**config.mk**
```make
export PLATFORM = ihp-sg13g2
export DESIGN_NAME = mult_arbiter
export DESIGN_NICKNAME = d
export VERILOG_FILES = /design/src/rtl/mult_arbiter.sv
export SDC_FILE = /design/constraint.sdc
export NUM_CORES = 1
export LEC_CHECK = 0
export CORE_AREA = 20 20 104 107
export CTS_BUF_LIST = sg13g2_buf_4 sg13g2_buf_8
export CTS_CLUSTER_SIZE = 6
export DETAILED_ROUTE_END_ITERATION = 10
export DIE_AREA = 0 0 124 127
export DONT_BUFFER_PORTS = 1
export GPL_ROUTABILITY_DRIVEN = 1
export PLACE_DENSITY_LB_ADDON = 0.12
export SYNTH_ARGS = -nofsm -noshare
export SYNTH_HDL_FRONTEND = slang
export SYNTH_SLANG_ARGS = --single-unit
```
**constraint.sdc**
```tcl
create_clock -name clk -period 2.45 [get_ports clk]
set_input_delay 0.3675 -clock clk [delete_from_list [all_inputs] [get_ports clk]]
set_output_delay 0.3675 -clock clk [all_outputs]
set_load 0.05 [all_outputs]
```
**src/rtl/mult_arbiter.sv**
```systemverilog
// rtl/mult_arbiter.sv - two-requester round-robin arbiter feeding a shift-add multiplier
//
// Accepts an operand pair from one of two requesters (valid/ready), multiplies
// it with one shift-add step per cycle over WIDTH cycles, and presents the
// exact 2*WIDTH-bit product with the owner id until the consumer takes it.
//
// Parameters:
//   WIDTH         operand width; product is 2*WIDTH bits
// Ports:
//   clk           rising-edge clock
//   rst_n         asynchronous active-low reset
//   req0_valid    requester 0 has an operand pair
//   req0_a/b      requester 0 operands
//   req0_ready    requester 0 pair accepted this cycle
//   req1_valid    requester 1 has an operand pair
//   req1_a/b      requester 1 operands
//   req1_ready    requester 1 pair accepted this cycle
//   rsp_valid     result available (DONE)
//   rsp_id        requester owning the result
//   rsp_product   unsigned product
//   rsp_ready     consumer takes the result
// Build option:
//   MULT_ARB_ZERO_SKIP_EN  a zero operand goes straight to DONE with product 0

module mult_arbiter #(
    parameter int WIDTH = 4
) (
    input  logic               clk,
    input  logic               rst_n,
    input  logic               req0_valid,
    input  logic [WIDTH-1:0]   req0_a,
    input  logic [WIDTH-1:0]   req0_b,
    output logic               req0_ready,
    input  logic               req1_valid,
    input  logic [WIDTH-1:0]   req1_a,
    input  logic [WIDTH-1:0]   req1_b,
    output logic               req1_ready,
    output logic               rsp_valid,
    output logic               rsp_id,
    output logic [2*WIDTH-1:0] rsp_product,
    input  logic               rsp_ready
);

    localparam int CW = (WIDTH > 1) ? $clog2(WIDTH) : 1;

    typedef enum logic [1:0] {
        IDLE = 2'd0,
        BUSY = 2'd1,
        DONE = 2'd2
    } state_t;

    state_t               state;
    state_t               state_nxt;
    logic                 prio;        // requester favoured when both are valid
    logic                 id_q;
    logic [2*WIDTH-1:0]   mcand_q;     // multiplicand, shifted left each step
    logic [WIDTH-1:0]     mplier_q;    // multiplier, shifted right each step
    logic [2*WIDTH-1:0]   acc_q;
    logic [2*WIDTH-1:0]   acc_sum;
    logic [CW-1:0]        cnt_q;
    logic                 grant_id;
    logic                 accept;
    logic                 last_step;
    logic                 zero_hit;
    logic [WIDTH-1:0]     op_a;
    logic [WIDTH-1:0]     op_b;

    always_comb begin
        grant_id = 1'b0;
        if (req0_valid && req1_valid) begin
            grant_id = prio;
        end else if (req1_valid) begin
            grant_id = 1'b1;
        end
    end

    assign accept     = (state == IDLE) && (req0_valid || req1_valid);
    // rst_n gating keeps both readys low while reset is held, even with valid high
    assign req0_ready = rst_n && accept && !grant_id;
    assign req1_ready = rst_n && accept && grant_id;

    assign op_a      = grant_id ? req1_a : req0_a;
    assign op_b      = grant_id ? req1_b : req0_b;
    assign acc_sum   = acc_q + (mplier_q[0] ? mcand_q : '0);
    assign last_step = (cnt_q == CW'(WIDTH - 1));
    assign rsp_valid = (state == DONE);

`ifdef MULT_ARB_ZERO_SKIP_EN
    assign zero_hit = (op_a == '0) || (op_b == '0);
`else
    assign zero_hit = 1'b0;
`endif

    always_comb begin
        state_nxt = state;
        case (state)
            IDLE: if (accept) state_nxt = zero_hit ? DONE : BUSY;
            BUSY: if (last_step) state_nxt = DONE;
            DONE: if (rsp_ready) state_nxt = IDLE;
            default: state_nxt = IDLE;
        endcase
    end

    always_ff @(posedge clk or negedge rst_n) begin
        if (!rst_n) begin
            state       <= IDLE;
            prio        <= 1'b0;
            id_q        <= 1'b0;
            mcand_q     <= '0;
            mplier_q    <= '0;
            acc_q       <= '0;
            cnt_q       <= '0;
            rsp_product <= '0;
            rsp_id      <= 1'b0;
        end else begin
            state <= state_nxt;
            case (state)
                IDLE: begin
                    if (accept) begin
                        id_q     <= grant_id;
                        prio     <= !grant_id;
                        mcand_q  <= {{WIDTH{1'b0}}, op_a};
                        mplier_q <= op_b;
                        acc_q    <= '0;
                        cnt_q    <= '0;
                        if (zero_hit) begin
                            rsp_product <= '0;
                            rsp_id      <= grant_id;
                        end
                    end
                end
                BUSY: begin
                    acc_q    <= acc_sum;
                    mcand_q  <= mcand_q << 1;
                    mplier_q <= mplier_q >> 1;
                    cnt_q    <= cnt_q + CW'(1);
                    // result registers only change on DONE entry so they hold elsewhere
                    if (last_step) begin
                        rsp_product <= acc_sum;
                        rsp_id      <= id_q;
                    end
                end
                default: ;
            endcase
        end
    end

endmodule
```
==> results.sh, run 1 <==
export IMPL_finalHoldViolations=0
export IMPL_fin_area_mm2=0.00387
export IMPL_finish_utilization=0.557
export IMPL_avgRoutedWirePerCell_um=25.5
export IMPL_grt_total_usage=0.0604
export IMPL_power_density_mw_per_mm2=613
export IMPL_regToRegEndpoint="rsp_product[4]$_DFFE_PN0P_"
export IMPL_finalCritPeriodShare=0.639
export IMPL_die_h_um=127
export IMPL_final_nets=273
export IMPL_cts_max_level=3
export IMPL_place_area_mm2=0.00371
export IMPL_cp_max_fo=6
export IMPL_die_area_mm2=0.0157
export IMPL_fp_coreArea_mm2=0.00695
export IMPL_fin_tns_setup_ns=0
export IMPL_syn_nets=264
export IMPL_total_leakage_power_uw=0.209
export IMPL_ios=33
export IMPL_die_w_um=124
export IMPL_rsz0062_at_grt="false"
export IMPL_reg2reg_from="mcand_q[0]$_DFFE_PN0P_"
export IMPL_syn_area_per_cell_um2=15.4
export IMPL_tightest_slew_ns=0.480
export IMPL_first_iter_violations=134
export IMPL_wl_metal2_um=3500
export IMPL_place_detailed_hpwl_um=4880
export IMPL_metal4WireLength_um=96
export IMPL_end_kind="output pin"
export IMPL_status="completed"
export IMPL_fin_ws_ns=0.884
export IMPL_cts_resized=0
export IMPL_synth_cell_types=29
export IMPL_post_drt_via_cell_ratio=6.65
export IMPL_drc=0
export IMPL_netlist_instances=243
export IMPL_worstSkewPairLatency_ns=0.23
export IMPL_report_final_slew_viol_count=0
export IMPL_ys_ff_latch=35
export IMPL_vdd_drop_max_mv=4.79
export IMPL_postCtsSetupRepairBufs=0
export IMPL_cts_sinks=35
export IMPL_nWellTaps=0
export IMPL_drv_fanout=0
export IMPL_antenna_found_initial=0
export IMPL_startpoint_type="flip-flop"
export IMPL_synth_area_mm2=0.00375
export IMPL_firstDrtPassIters=4
export IMPL_numCtsBuffers=9
export IMPL_dp_slack_ns=1.03
export IMPL_worst_setup_path_type="flip-flop to output pin"
export IMPL_drt_antenna_violating_nets=0
export IMPL_area_delta_synth_final_pct=3.29
export IMPL_cp_data_required_time_ns=2.08
export IMPL_drive_above_1_share=0.0471
export IMPL_gp_congestion=0.495
export IMPL_cts_root_buf="buf_4"
export IMPL_hold_class="input port to asynchronous set/reset pin"
export IMPL_ys_seq_area_frac=0.457
export IMPL_n_antenna_cell=0
export IMPL_wl_metal3_um=2900
export IMPL_setup_viol=0
export IMPL_path_clk_slew_ns=0.04
export IMPL_grt_pass1_wl_um=10600
export IMPL_layout_min_cycle_time_ns=1.57
export IMPL_grt_pass1_vias=1701
export IMPL_maxCapViolCount=0
export IMPL_clockBufferDepth=2
export IMPL_maxClockFrequency_mhz=639
export IMPL_via_count=1697
export IMPL_finalClockSkew_ns=0.00423
export IMPL_reg2reg_setup_slack_ns=1.00
export IMPL_wirelength_um=6500
export IMPL_cp_data_arrival_time_ns=1.20
export IMPL_tritoncts="built"
export IMPL_port_buffers=0
export IMPL_worst_r2r_cell_count=7
export IMPL_holdBufCountCts=0
export IMPL_grt_max_degree=38
export IMPL_grt_ovfl_total=0
export IMPL_yosysWarnings=1
export IMPL_initial_core_util=0.540
export IMPL_ys_flop_type="dfrbpq_1"
export IMPL_row_count=22
export IMPL_max_slew_margin=0.808
## power breakdown
group / internal [uW] / switching (uW) / total (uW)
clock: 140 / 137 / 277
combinational: 310 / 423 / 733
sequential: 1110 / 251 / 1360
total: 1560 / 810 / 2370
## sequential cells by signal, indices dropped and copies added, names as in the netlist
signal       cells
state            2
prio             1
mplier_q         4
cnt_q            2
mcand_q          8
rsp_id           1
rsp_product      8
id_q             1
acc_q            8
## final cells by class
| type | count | area [um^2] |
|---|---|---|
| clock buffers | 9 | 131 |
| clock inverters | 5 | 27.2 |
| fillers | 380 | 3070 |
| inverters | 14 | 76.2 |
| multi-input cells | 178 | 1820 |
| flip-flops and latches | 35 | 1710 |
| repair buffers | 14 | 102 |
## critical path, cell delays in order (launching register included)
cell	delay, ns
dfrbpq_1	0.23
nor2_1	0.18
nor2b_1	0.25
and3_1	0.32
## worst max-delay path by stage
| stage | slack [ns] | from | depth (start not counted) | endpoint |
|---|---|---|---|---|
| floorplan | 1.02 | req0_valid | 5 | req0_ready |
| global placement | 1.09 | state[0]$_DFFE_PN0P_ | 6 | rsp_product[7]$_DFFE_PN0P_ |
| detailed placement | 1.03 | acc_q[4]$_DFFE_PN0P_ | 8 | rsp_product[7]$_DFFE_PN0P_ |
| CTS | 0.89 | state[0]$_DFFE_PN0P_ | 3 | req0_ready |
| global route | 0.80 | state[0]$_DFFE_PN0P_ | 3 | req0_ready |
| finish | 0.88 | state[0]$_DFFE_PN0P_ | 3 | req0_ready |
## cells by family after synthesis
group / count (synthesis) / synth area share
flops: 35 / 0.457
mux: 7 / 0.0339
compound gates: 63 / 0.180
simple gates: 96 / 0.226
xor+xnor: 12 / 0.0465
buf+inv: 30 / 0.0566
## placed cells by master (no fill, tap or decap), types with 3 or more instances in the layout
cell and count:
buf_4 9, nor4_1 4, nand2_1 25, a22oi_1 16, o21ai_1 23, a21oi_1 6
nor3_1 8, nand3_1 11, and2_1 4, xnor2_1 6, nor2_1 17, a21o_1 13
a221oi_1 4, buf_1 14, mux2_1 7, and3_1 3, nor2b_1 7, inv_1 19
dfrbpq_1 35, xor2_1 6, nand2b_1 9
## per-stage QoR
step	hold WS (ns)	total power, uW	instances
final	0.237	2370	255
after detailed placement	0.289	2100	241
after floorplan	0.273	1930	243
after global routing	0.216	2520	255
after CTS	0.238	2380	255
after global placement	0.283	2070	241
## cells in the mapped netlist (2+ instances only)
library cell | number | area (um^2)
o21ai_1 | 23 | 209
nor4_1 | 4 | 43.5
mux2_1 | 7 | 127
nand2_1 | 25 | 181
buf_2 | 2 | 18.1
buf_1 | 13 | 94.3
and2_1 | 4 | 36.3
nand4_1 | 2 | 21.8
xnor2_1 | 6 | 87.1
inv_1 | 14 | 76.2
a21o_1 | 13 | 165
nand3_1 | 11 | 99.8
nor2b_1 | 7 | 63.5
a22oi_1 | 16 | 174
nor2_1 | 17 | 123
a221oi_1 | 4 | 58.1
a21oi_1 | 6 | 54.4
xor2_1 | 6 | 87.1
dfrbpq_1 | 35 | 1710
nor3_1 | 8 | 72.6
nand2b_1 | 9 | 81.6
nand3b_1 | 2 | 25.4
and3_1 | 3 | 38.1
## routing by layer
layer / up-vias / share of wire / track usage
Metal1: 898 / - / -
Metal5: - / 0 / 0
Metal4: 0 / 0.015 / 0
Metal3: 24 / 0.45 / 0.0881
Metal2: 775 / 0.54 / 0.164
No activity file was read; power rests on OpenSTA's default activity.
==> run 2, diff against run 1 <==
==> constraint.sdc (replaced) <==
create_clock -name clk -period 1.5 [get_ports clk]
set_input_delay 0.225 -clock clk [delete_from_list [all_inputs] [get_ports clk]]
set_output_delay 0.225 -clock clk [all_outputs]
set_load 0.05 [all_outputs]
==> run 2 against run 1 <==
  * Final cell count up 2.7%
  * First-iteration DRC count down 15%
  * Clock skew down 0.0018 ns
  * Combinational power up 71%
  * Critical path depth up 4
  * Largest power group unchanged
  * Non-clock buffer count up 7
  * Largest cell class unchanged
  * Critical endpoint is now rsp_product[5]$_DFFE_PN0P_
  * Setup slack worse by 0.82 ns
==> results.sh, run 2 (synthesis results as in run 1) <==
export IMPL_status="completed"
export IMPL_grt_pass1_wl_um=10700
export IMPL_max_slew_margin=0.869
export IMPL_numCtsBuffers=9
export IMPL_fin_tns_setup_ns=0
export IMPL_cp_startpoint="mcand_q[0]$_DFFE_PN0P_"
export IMPL_wirelength_um=7020
export IMPL_maxCapViolCount=0
export IMPL_setup_viol=0
export IMPL_path_clk_slew_ns=0.04
export IMPL_cp_cell_sequence="a21o_1 > a221oi_1 > or3_2 > a21oi_2 > nor4_2 > xnor2_1 > o21ai_1"
export IMPL_power_uw=3920
export IMPL_rsz0062_at_grt="true"
export IMPL_n_antenna_cell=0
export IMPL_p_int_uw=2570
export IMPL_startpoint_type="flip-flop"
export IMPL_die_area_mm2=0.0157
export IMPL_cts_max_level=3
export IMPL_gp_congestion=0.495
export IMPL_reg2reg_from="mcand_q[0]$_DFFE_PN0P_"
export IMPL_grt_max_degree=38
export IMPL_wl_metal3_um=3080
export IMPL_final_nets=280
export IMPL_mostFrequentLayoutCell="dfrbpq_1"
export IMPL_layout_common_cells="dfrbpq_1 (34), nand2_1 (25), o21ai_1 (23), buf_1 (20), inv_1 (19)"
export IMPL_firstDrtPassIters=4
export IMPL_finalClockSkew_ns=0.00247
export IMPL_fp_coreArea_mm2=0.00695
export IMPL_tightest_slew_ns=0.328
export IMPL_grt_total_usage=0.0622
export IMPL_drc=0
export IMPL_ios=33
export IMPL_drt_antenna_violating_nets=0
export IMPL_worstSkewPairLatency_ns=0.22
export IMPL_die_w_um=124
export IMPL_finalHoldViolations=0
export IMPL_drive_above_1_share=0.0573
export IMPL_grt_ovfl_total=0
export IMPL_path_buf_inv=0
export IMPL_place_detailed_hpwl_um=5270
export IMPL_cts_root_buf="buf_4"
export IMPL_nWellTaps=0
export IMPL_cp_max_fo=7
export IMPL_finalCritPeriodShare=0.956
export IMPL_via_count=1792
export IMPL_worst_setup_path_type="flip-flop to flip-flop"
export IMPL_regArea_mm2=0.00172
export IMPL_maxClockFrequency_mhz=697
export IMPL_port_buffers=0
export IMPL_initial_core_util=0.540
export IMPL_metal4WireLength_um=172
export IMPL_p_clk_frac=0.115
export IMPL_cp_data_arrival_time_ns=1.54
export IMPL_p_comb_frac=0.318
export IMPL_total_leakage_power_uw=0.201
export IMPL_post_drt_via_cell_ratio=6.84
export IMPL_clockBufferDepth=2
export IMPL_fin_ws_ns=0.0656
export IMPL_tritoncts="built"
export IMPL_avgRoutedWirePerCell_um=26.8
export IMPL_grt_pass1_vias=1723
export IMPL_slowest_delay_ns=0.28
export IMPL_antenna_found_initial=0
export IMPL_vdd_drop_max_mv=6.03
export IMPL_hold_class="input port to asynchronous set/reset pin"
export IMPL_row_count=22
export IMPL_power_density_mw_per_mm2=998
export IMPL_first_iter_violations=114
export IMPL_layout_min_cycle_time_ns=1.43
export IMPL_fill_cells=400
export IMPL_cp_slowest_cell="a221oi_1"
export IMPL_path_delay_family="compound AO/OA/AOI/OAI gates"
export IMPL_top_regs="acc_q: 8 flops, mcand_q: 8 flops, rsp_product: 8 flops"
export IMPL_p_sw_frac=0.344
export IMPL_drv_fanout=0
export IMPL_switching_power_uw=1350
export IMPL_wl_metal2_um=3770
export IMPL_die_h_um=127
export IMPL_cts_sinks=35
export IMPL_report_final_slew_viol_count=0
export IMPL_area_delta_synth_final_pct=4.94
export IMPL_cp_data_required_time_ns=1.61
export IMPL_end_kind="flip-flop"
export IMPL_dp_slack_ns=0.0740
export IMPL_p_seq_frac=0.567
export IMPL_holdBufCountCts=0
export IMPL_multi_input_area_mm2=0.00183
run 2: final cells by class:
type                            count  area share
Inverter                           14      0.0194
Timing Repair Buffer               21      0.0392
Clock buffer                        9      0.0332
Sequential cell                    35       0.436
Multi-Input combinational cell    178       0.465
Clock inverter                      5     0.00692
run 2: path summary, 6_finish.rpt:
path / to / slack [ns] / cells after the start
max: rsp_product[5]$_DFFE_PN0P_ / 0.07 / 7
min: mplier_q[3]$_DFFE_PN0P_ / 0.1 / 0
max reg2reg: rsp_product[5]$_DFFE_PN0P_ / 0.07 / 7
min reg2reg: prio$_DFFE_PN0P_ / 0.30 / 2
max in group asynchronous: rsp_product[7]$_DFFE_PN0P_ / 1.36 / 0
min in group clk: prio$_DFFE_PN0P_ / 0.13 / 2
run 2: through the flow:
| step | instance area, um^2 | std cells | hold slack (ns) | util |
|---|---|---|---|---|
| 2_1_floorplan | 3750 | 243 | 0.273 | - |
| 3_3_place_gp | 3750 | 246 | 0.281 | 0.540 |
| 3_5_place_dp | 3750 | 246 | 0.290 | 0.540 |
| 4_1_cts | 3910 | 260 | 0.101 | 0.563 |
| 5_1_grt | 3930 | 262 | 0.0797 | 0.566 |
| 6_report | 3930 | 262 | 0.0993 | 0.566 |
run 2: per-layer routing:
| layer | track usage | up-vias | share of wire |
|---|---|---|---|
| Metal1 | - | 910 | - |
| Metal2 | 0.167 | 836 | 0.54 |
| Metal4 | 0 | 0 | 0.025 |
| Metal3 | 0.0927 | 46 | 0.44 |
| Metal5 | 0 | - | 0 |
run 2: power groups by stage:
stage                     Combinational, uW  Sequential (uW)  Clock (uW)
after floorplan                        1020             2130           0
after global placement                 1180             2230           0
after detailed placement               1230             2250           0
after CTS                              1240             2230         466
after global routing                   1380             2270         506
final                                  1250             2220         451
run 2: worst register-to-register path: cells and delay by family (launching register included):
kind,cells,stage delay (ns)
AND/OR/NAND/NOR,2,0.42
flip-flops,1,0.22
XOR/XNOR,1,0.14
AO/OA/AOI/OAI,4,0.55
run 2: what timing repair did:
item,CTS,global route
setup buffers,0,2
hold endpoints to repair,0,0
setup endpoints to repair,0,5
resized for setup,0,2
==> run 3, diff against run 2 <==
--- a/config.mk
+++ b/config.mk
@@ -5,11 +5,11 @@
 export SDC_FILE = /design/constraint.sdc
 export NUM_CORES = 1
 export LEC_CHECK = 0
-export CORE_AREA = 20 20 104 107
+export CORE_AREA = 20 20 109 112
 export CTS_BUF_LIST = sg13g2_buf_4 sg13g2_buf_8
 export CTS_CLUSTER_SIZE = 6
 export DETAILED_ROUTE_END_ITERATION = 10
-export DIE_AREA = 0 0 124 127
+export DIE_AREA = 0 0 129 132
 export DONT_BUFFER_PORTS = 1
 export GPL_ROUTABILITY_DRIVEN = 1
 export PLACE_DENSITY_LB_ADDON = 0.12
==> run 3 against run 2 <==
  * Clock power is 2% higher
  * Die area is 8.1% higher
  * Register-to-register slack better by 0.06 ns
  * Wire length is 8.0% lower
  * Core utilization is 6.0 points lower
  * Non-clock buffer count is 2 lower
  * Sequential share of layout area is 0.22 points higher
  * Sequential cell count stayed put
  * Largest power group unchanged
  * Highest routed layer unchanged
==> results.sh, run 3 (synthesis results as in run 1) <==
export IMPL_status="completed"
export IMPL_postCtsSetupRepairBufs=0
export IMPL_holdBufCountCts=0
export IMPL_grt_max_degree=38
export IMPL_final_nets=278
export IMPL_worst_setup_path_type="flip-flop to flip-flop"
export IMPL_drive_above_1_share=0.0500
export IMPL_cts_max_level=3
export IMPL_grt_ovfl_total=0
export IMPL_p_sw_frac=0.339
export IMPL_drt_antenna_violating_nets=0
export IMPL_mostFrequentLayoutCell="dfrbpq_1"
export IMPL_reg2reg_from="mcand_q[0]$_DFFE_PN0P_"
export IMPL_finalCritPeriodShare=0.915
export IMPL_crit_top_cell="a21o_1"
export IMPL_grt_pass1_vias=1740
export IMPL_max_slew_margin=0.893
export IMPL_p_comb_frac=0.313
export IMPL_p_int_uw=2570
export IMPL_die_w_um=129
export IMPL_row_count=23
export IMPL_regToRegEndpoint="acc_q[4]$_DFFE_PN0P_"
export IMPL_p_seq_frac=0.569
export IMPL_maxClockFrequency_mhz=729
export IMPL_finalHoldViolations=0
export IMPL_cts_sinks=35
export IMPL_end_kind="flip-flop"
export IMPL_drc=0
export IMPL_first_iter_violations=56
export IMPL_cts_resized=0
export IMPL_tightest_slew_ns=0.268
export IMPL_startpoint_type="flip-flop"
export IMPL_wirelength_um=6460
export IMPL_antenna_found_initial=0
export IMPL_n_antenna_cell=0
export IMPL_fin_area_mm2=0.00391
export IMPL_nWellTaps=0
export IMPL_die_area_mm2=0.0170
export IMPL_drv_fanout=0
export IMPL_die_h_um=132
export IMPL_post_drt_via_cell_ratio=6.49
export IMPL_maxCapViolCount=0
export IMPL_gp_congestion=0.517
export IMPL_hold_class="input port to asynchronous set/reset pin"
export IMPL_numCtsBuffers=9
export IMPL_grt_pass1_wl_um=10700
export IMPL_power_density_mw_per_mm2=994
export IMPL_reg2reg_setup_slack_ns=0.13
export IMPL_fill_cells=463
export IMPL_top_regs="acc_q: 8 flops, mcand_q: 8 flops, rsp_product: 8 flops"
export IMPL_vdd_drop_max_mv=16.7
export IMPL_cp_max_fo=7
export IMPL_setup_viol=0
export IMPL_place_detailed_hpwl_um=4810
export IMPL_layout_common_cells="dfrbpq_1 (35), nand2_1 (25), o21ai_1 (23), inv_1 (19), buf_1 (18)"
export IMPL_report_final_slew_viol_count=0
export IMPL_cp_data_arrival_time_ns=1.49
export IMPL_worstSkewPairLatency_ns=0.22
export IMPL_switching_power_uw=1320
export IMPL_cp_cell_sequence="a21o_1 > a221oi_1 > nor3_1 > o21ai_1 > nand3_1 > a21o_1 > a21o_1"
export IMPL_port_buffers=0
export IMPL_place_area_mm2=0.00375
export IMPL_fin_tns_setup_ns=0
export IMPL_tritoncts="built"
export IMPL_layout_min_cycle_time_ns=1.37
export IMPL_avgRoutedWirePerCell_um=24.8
export IMPL_cp_data_required_time_ns=1.62
export IMPL_via_count=1687
export IMPL_regArea_mm2=0.00171
export IMPL_rsz0062_at_grt="false"
export IMPL_finalClockSkew_ns=0.00761
export IMPL_ios=33
export IMPL_area_delta_synth_final_pct=4.31
export IMPL_cts_root_buf="buf_4"
export IMPL_p_clk_frac=0.118
export IMPL_total_leakage_power_uw=0.251
export IMPL_worst_r2r_cell_count=7
export IMPL_multi_input_area_mm2=0.00182
export IMPL_grt_total_usage=0.0562
export IMPL_firstDrtPassIters=4
export IMPL_path_clk_slew_ns=0.05
export IMPL_cp_slowest_cell="a221oi_1"
export IMPL_slowest_delay_ns=0.26
export IMPL_clockBufferDepth=2
export IMPL_initial_core_util=0.486
export IMPL_fp_coreArea_mm2=0.00772
-- run 3: through the flow --
step | hold slack (ns) | instances | total power (uW) | utilization | setup slack, ns
CTS | 0.0992 | 260 | 3910 | 0.506 | 0.136
detailed placement | 0.296 | 246 | 3440 | 0.486 | 0.135
floorplan | 0.273 | 243 | 3150 | - | 0.269
global placement | 0.286 | 246 | 3430 | 0.486 | 0.171
global route | 0.0766 | 260 | 4140 | 0.506 | 0.00429
finish | 0.0992 | 260 | 3890 | 0.506 | 0.128
-- run 3: how the worst max path moves through the flow --
stage,start,endpoint,slack (ns),depth (start not counted)
2_1_floorplan,mcand_q[0]$_DFFE_PN0P_,acc_q[4]$_DFFE_PN0P_,0.27,7
3_3_place_gp,mcand_q[0]$_DFFE_PN0P_,acc_q[4]$_DFFE_PN0P_,0.17,7
3_5_place_dp,mcand_q[0]$_DFFE_PN0P_,rsp_product[7]$_DFFE_PN0P_,0.13,7
4_1_cts,mcand_q[0]$_DFFE_PN0P_,rsp_product[7]$_DFFE_PN0P_,0.14,7
5_1_grt,mcand_q[0]$_DFFE_PN0P_,rsp_product[7]$_DFFE_PN0P_,0.004,7
6_report,mcand_q[0]$_DFFE_PN0P_,acc_q[4]$_DFFE_PN0P_,0.13,7
-- run 3: area by class of cell --
type,instances,share of cell area
multi-input cells,178,0.466
flip-flops and latches,35,0.439
repair buffers,19,0.0357
clock buffers,9,0.0334
inverters,14,0.0195
clock inverters,5,0.00696
-- run 3: power by group through the flow --
stage | Clock [uW] | Sequential (uW) | Combinational (uW)
2_1_floorplan | 0 | 2130 | 1020
3_3_place_gp | 0 | 2230 | 1200
3_5_place_dp | 0 | 2230 | 1200
4_1_cts | 473 | 2220 | 1210
5_1_grt | 516 | 2260 | 1370
6_report | 460 | 2210 | 1220
-- run 3: worst max-delay path, delay by kind of cell (launching register included) --
| family | cells | cell delay (ns) |
|---|---|---|
| AO/OA/AOI/OAI | 5 | 0.77 |
| flip-flops | 1 | 0.23 |
| AND/OR/NAND/NOR | 2 | 0.28 |
-- run 3: per-layer routing --
layer,global-route usage,wire length [um]
Metal2,0.132,3250
Metal3,0.0955,3110
Metal4,0,100
Metal5,0,0
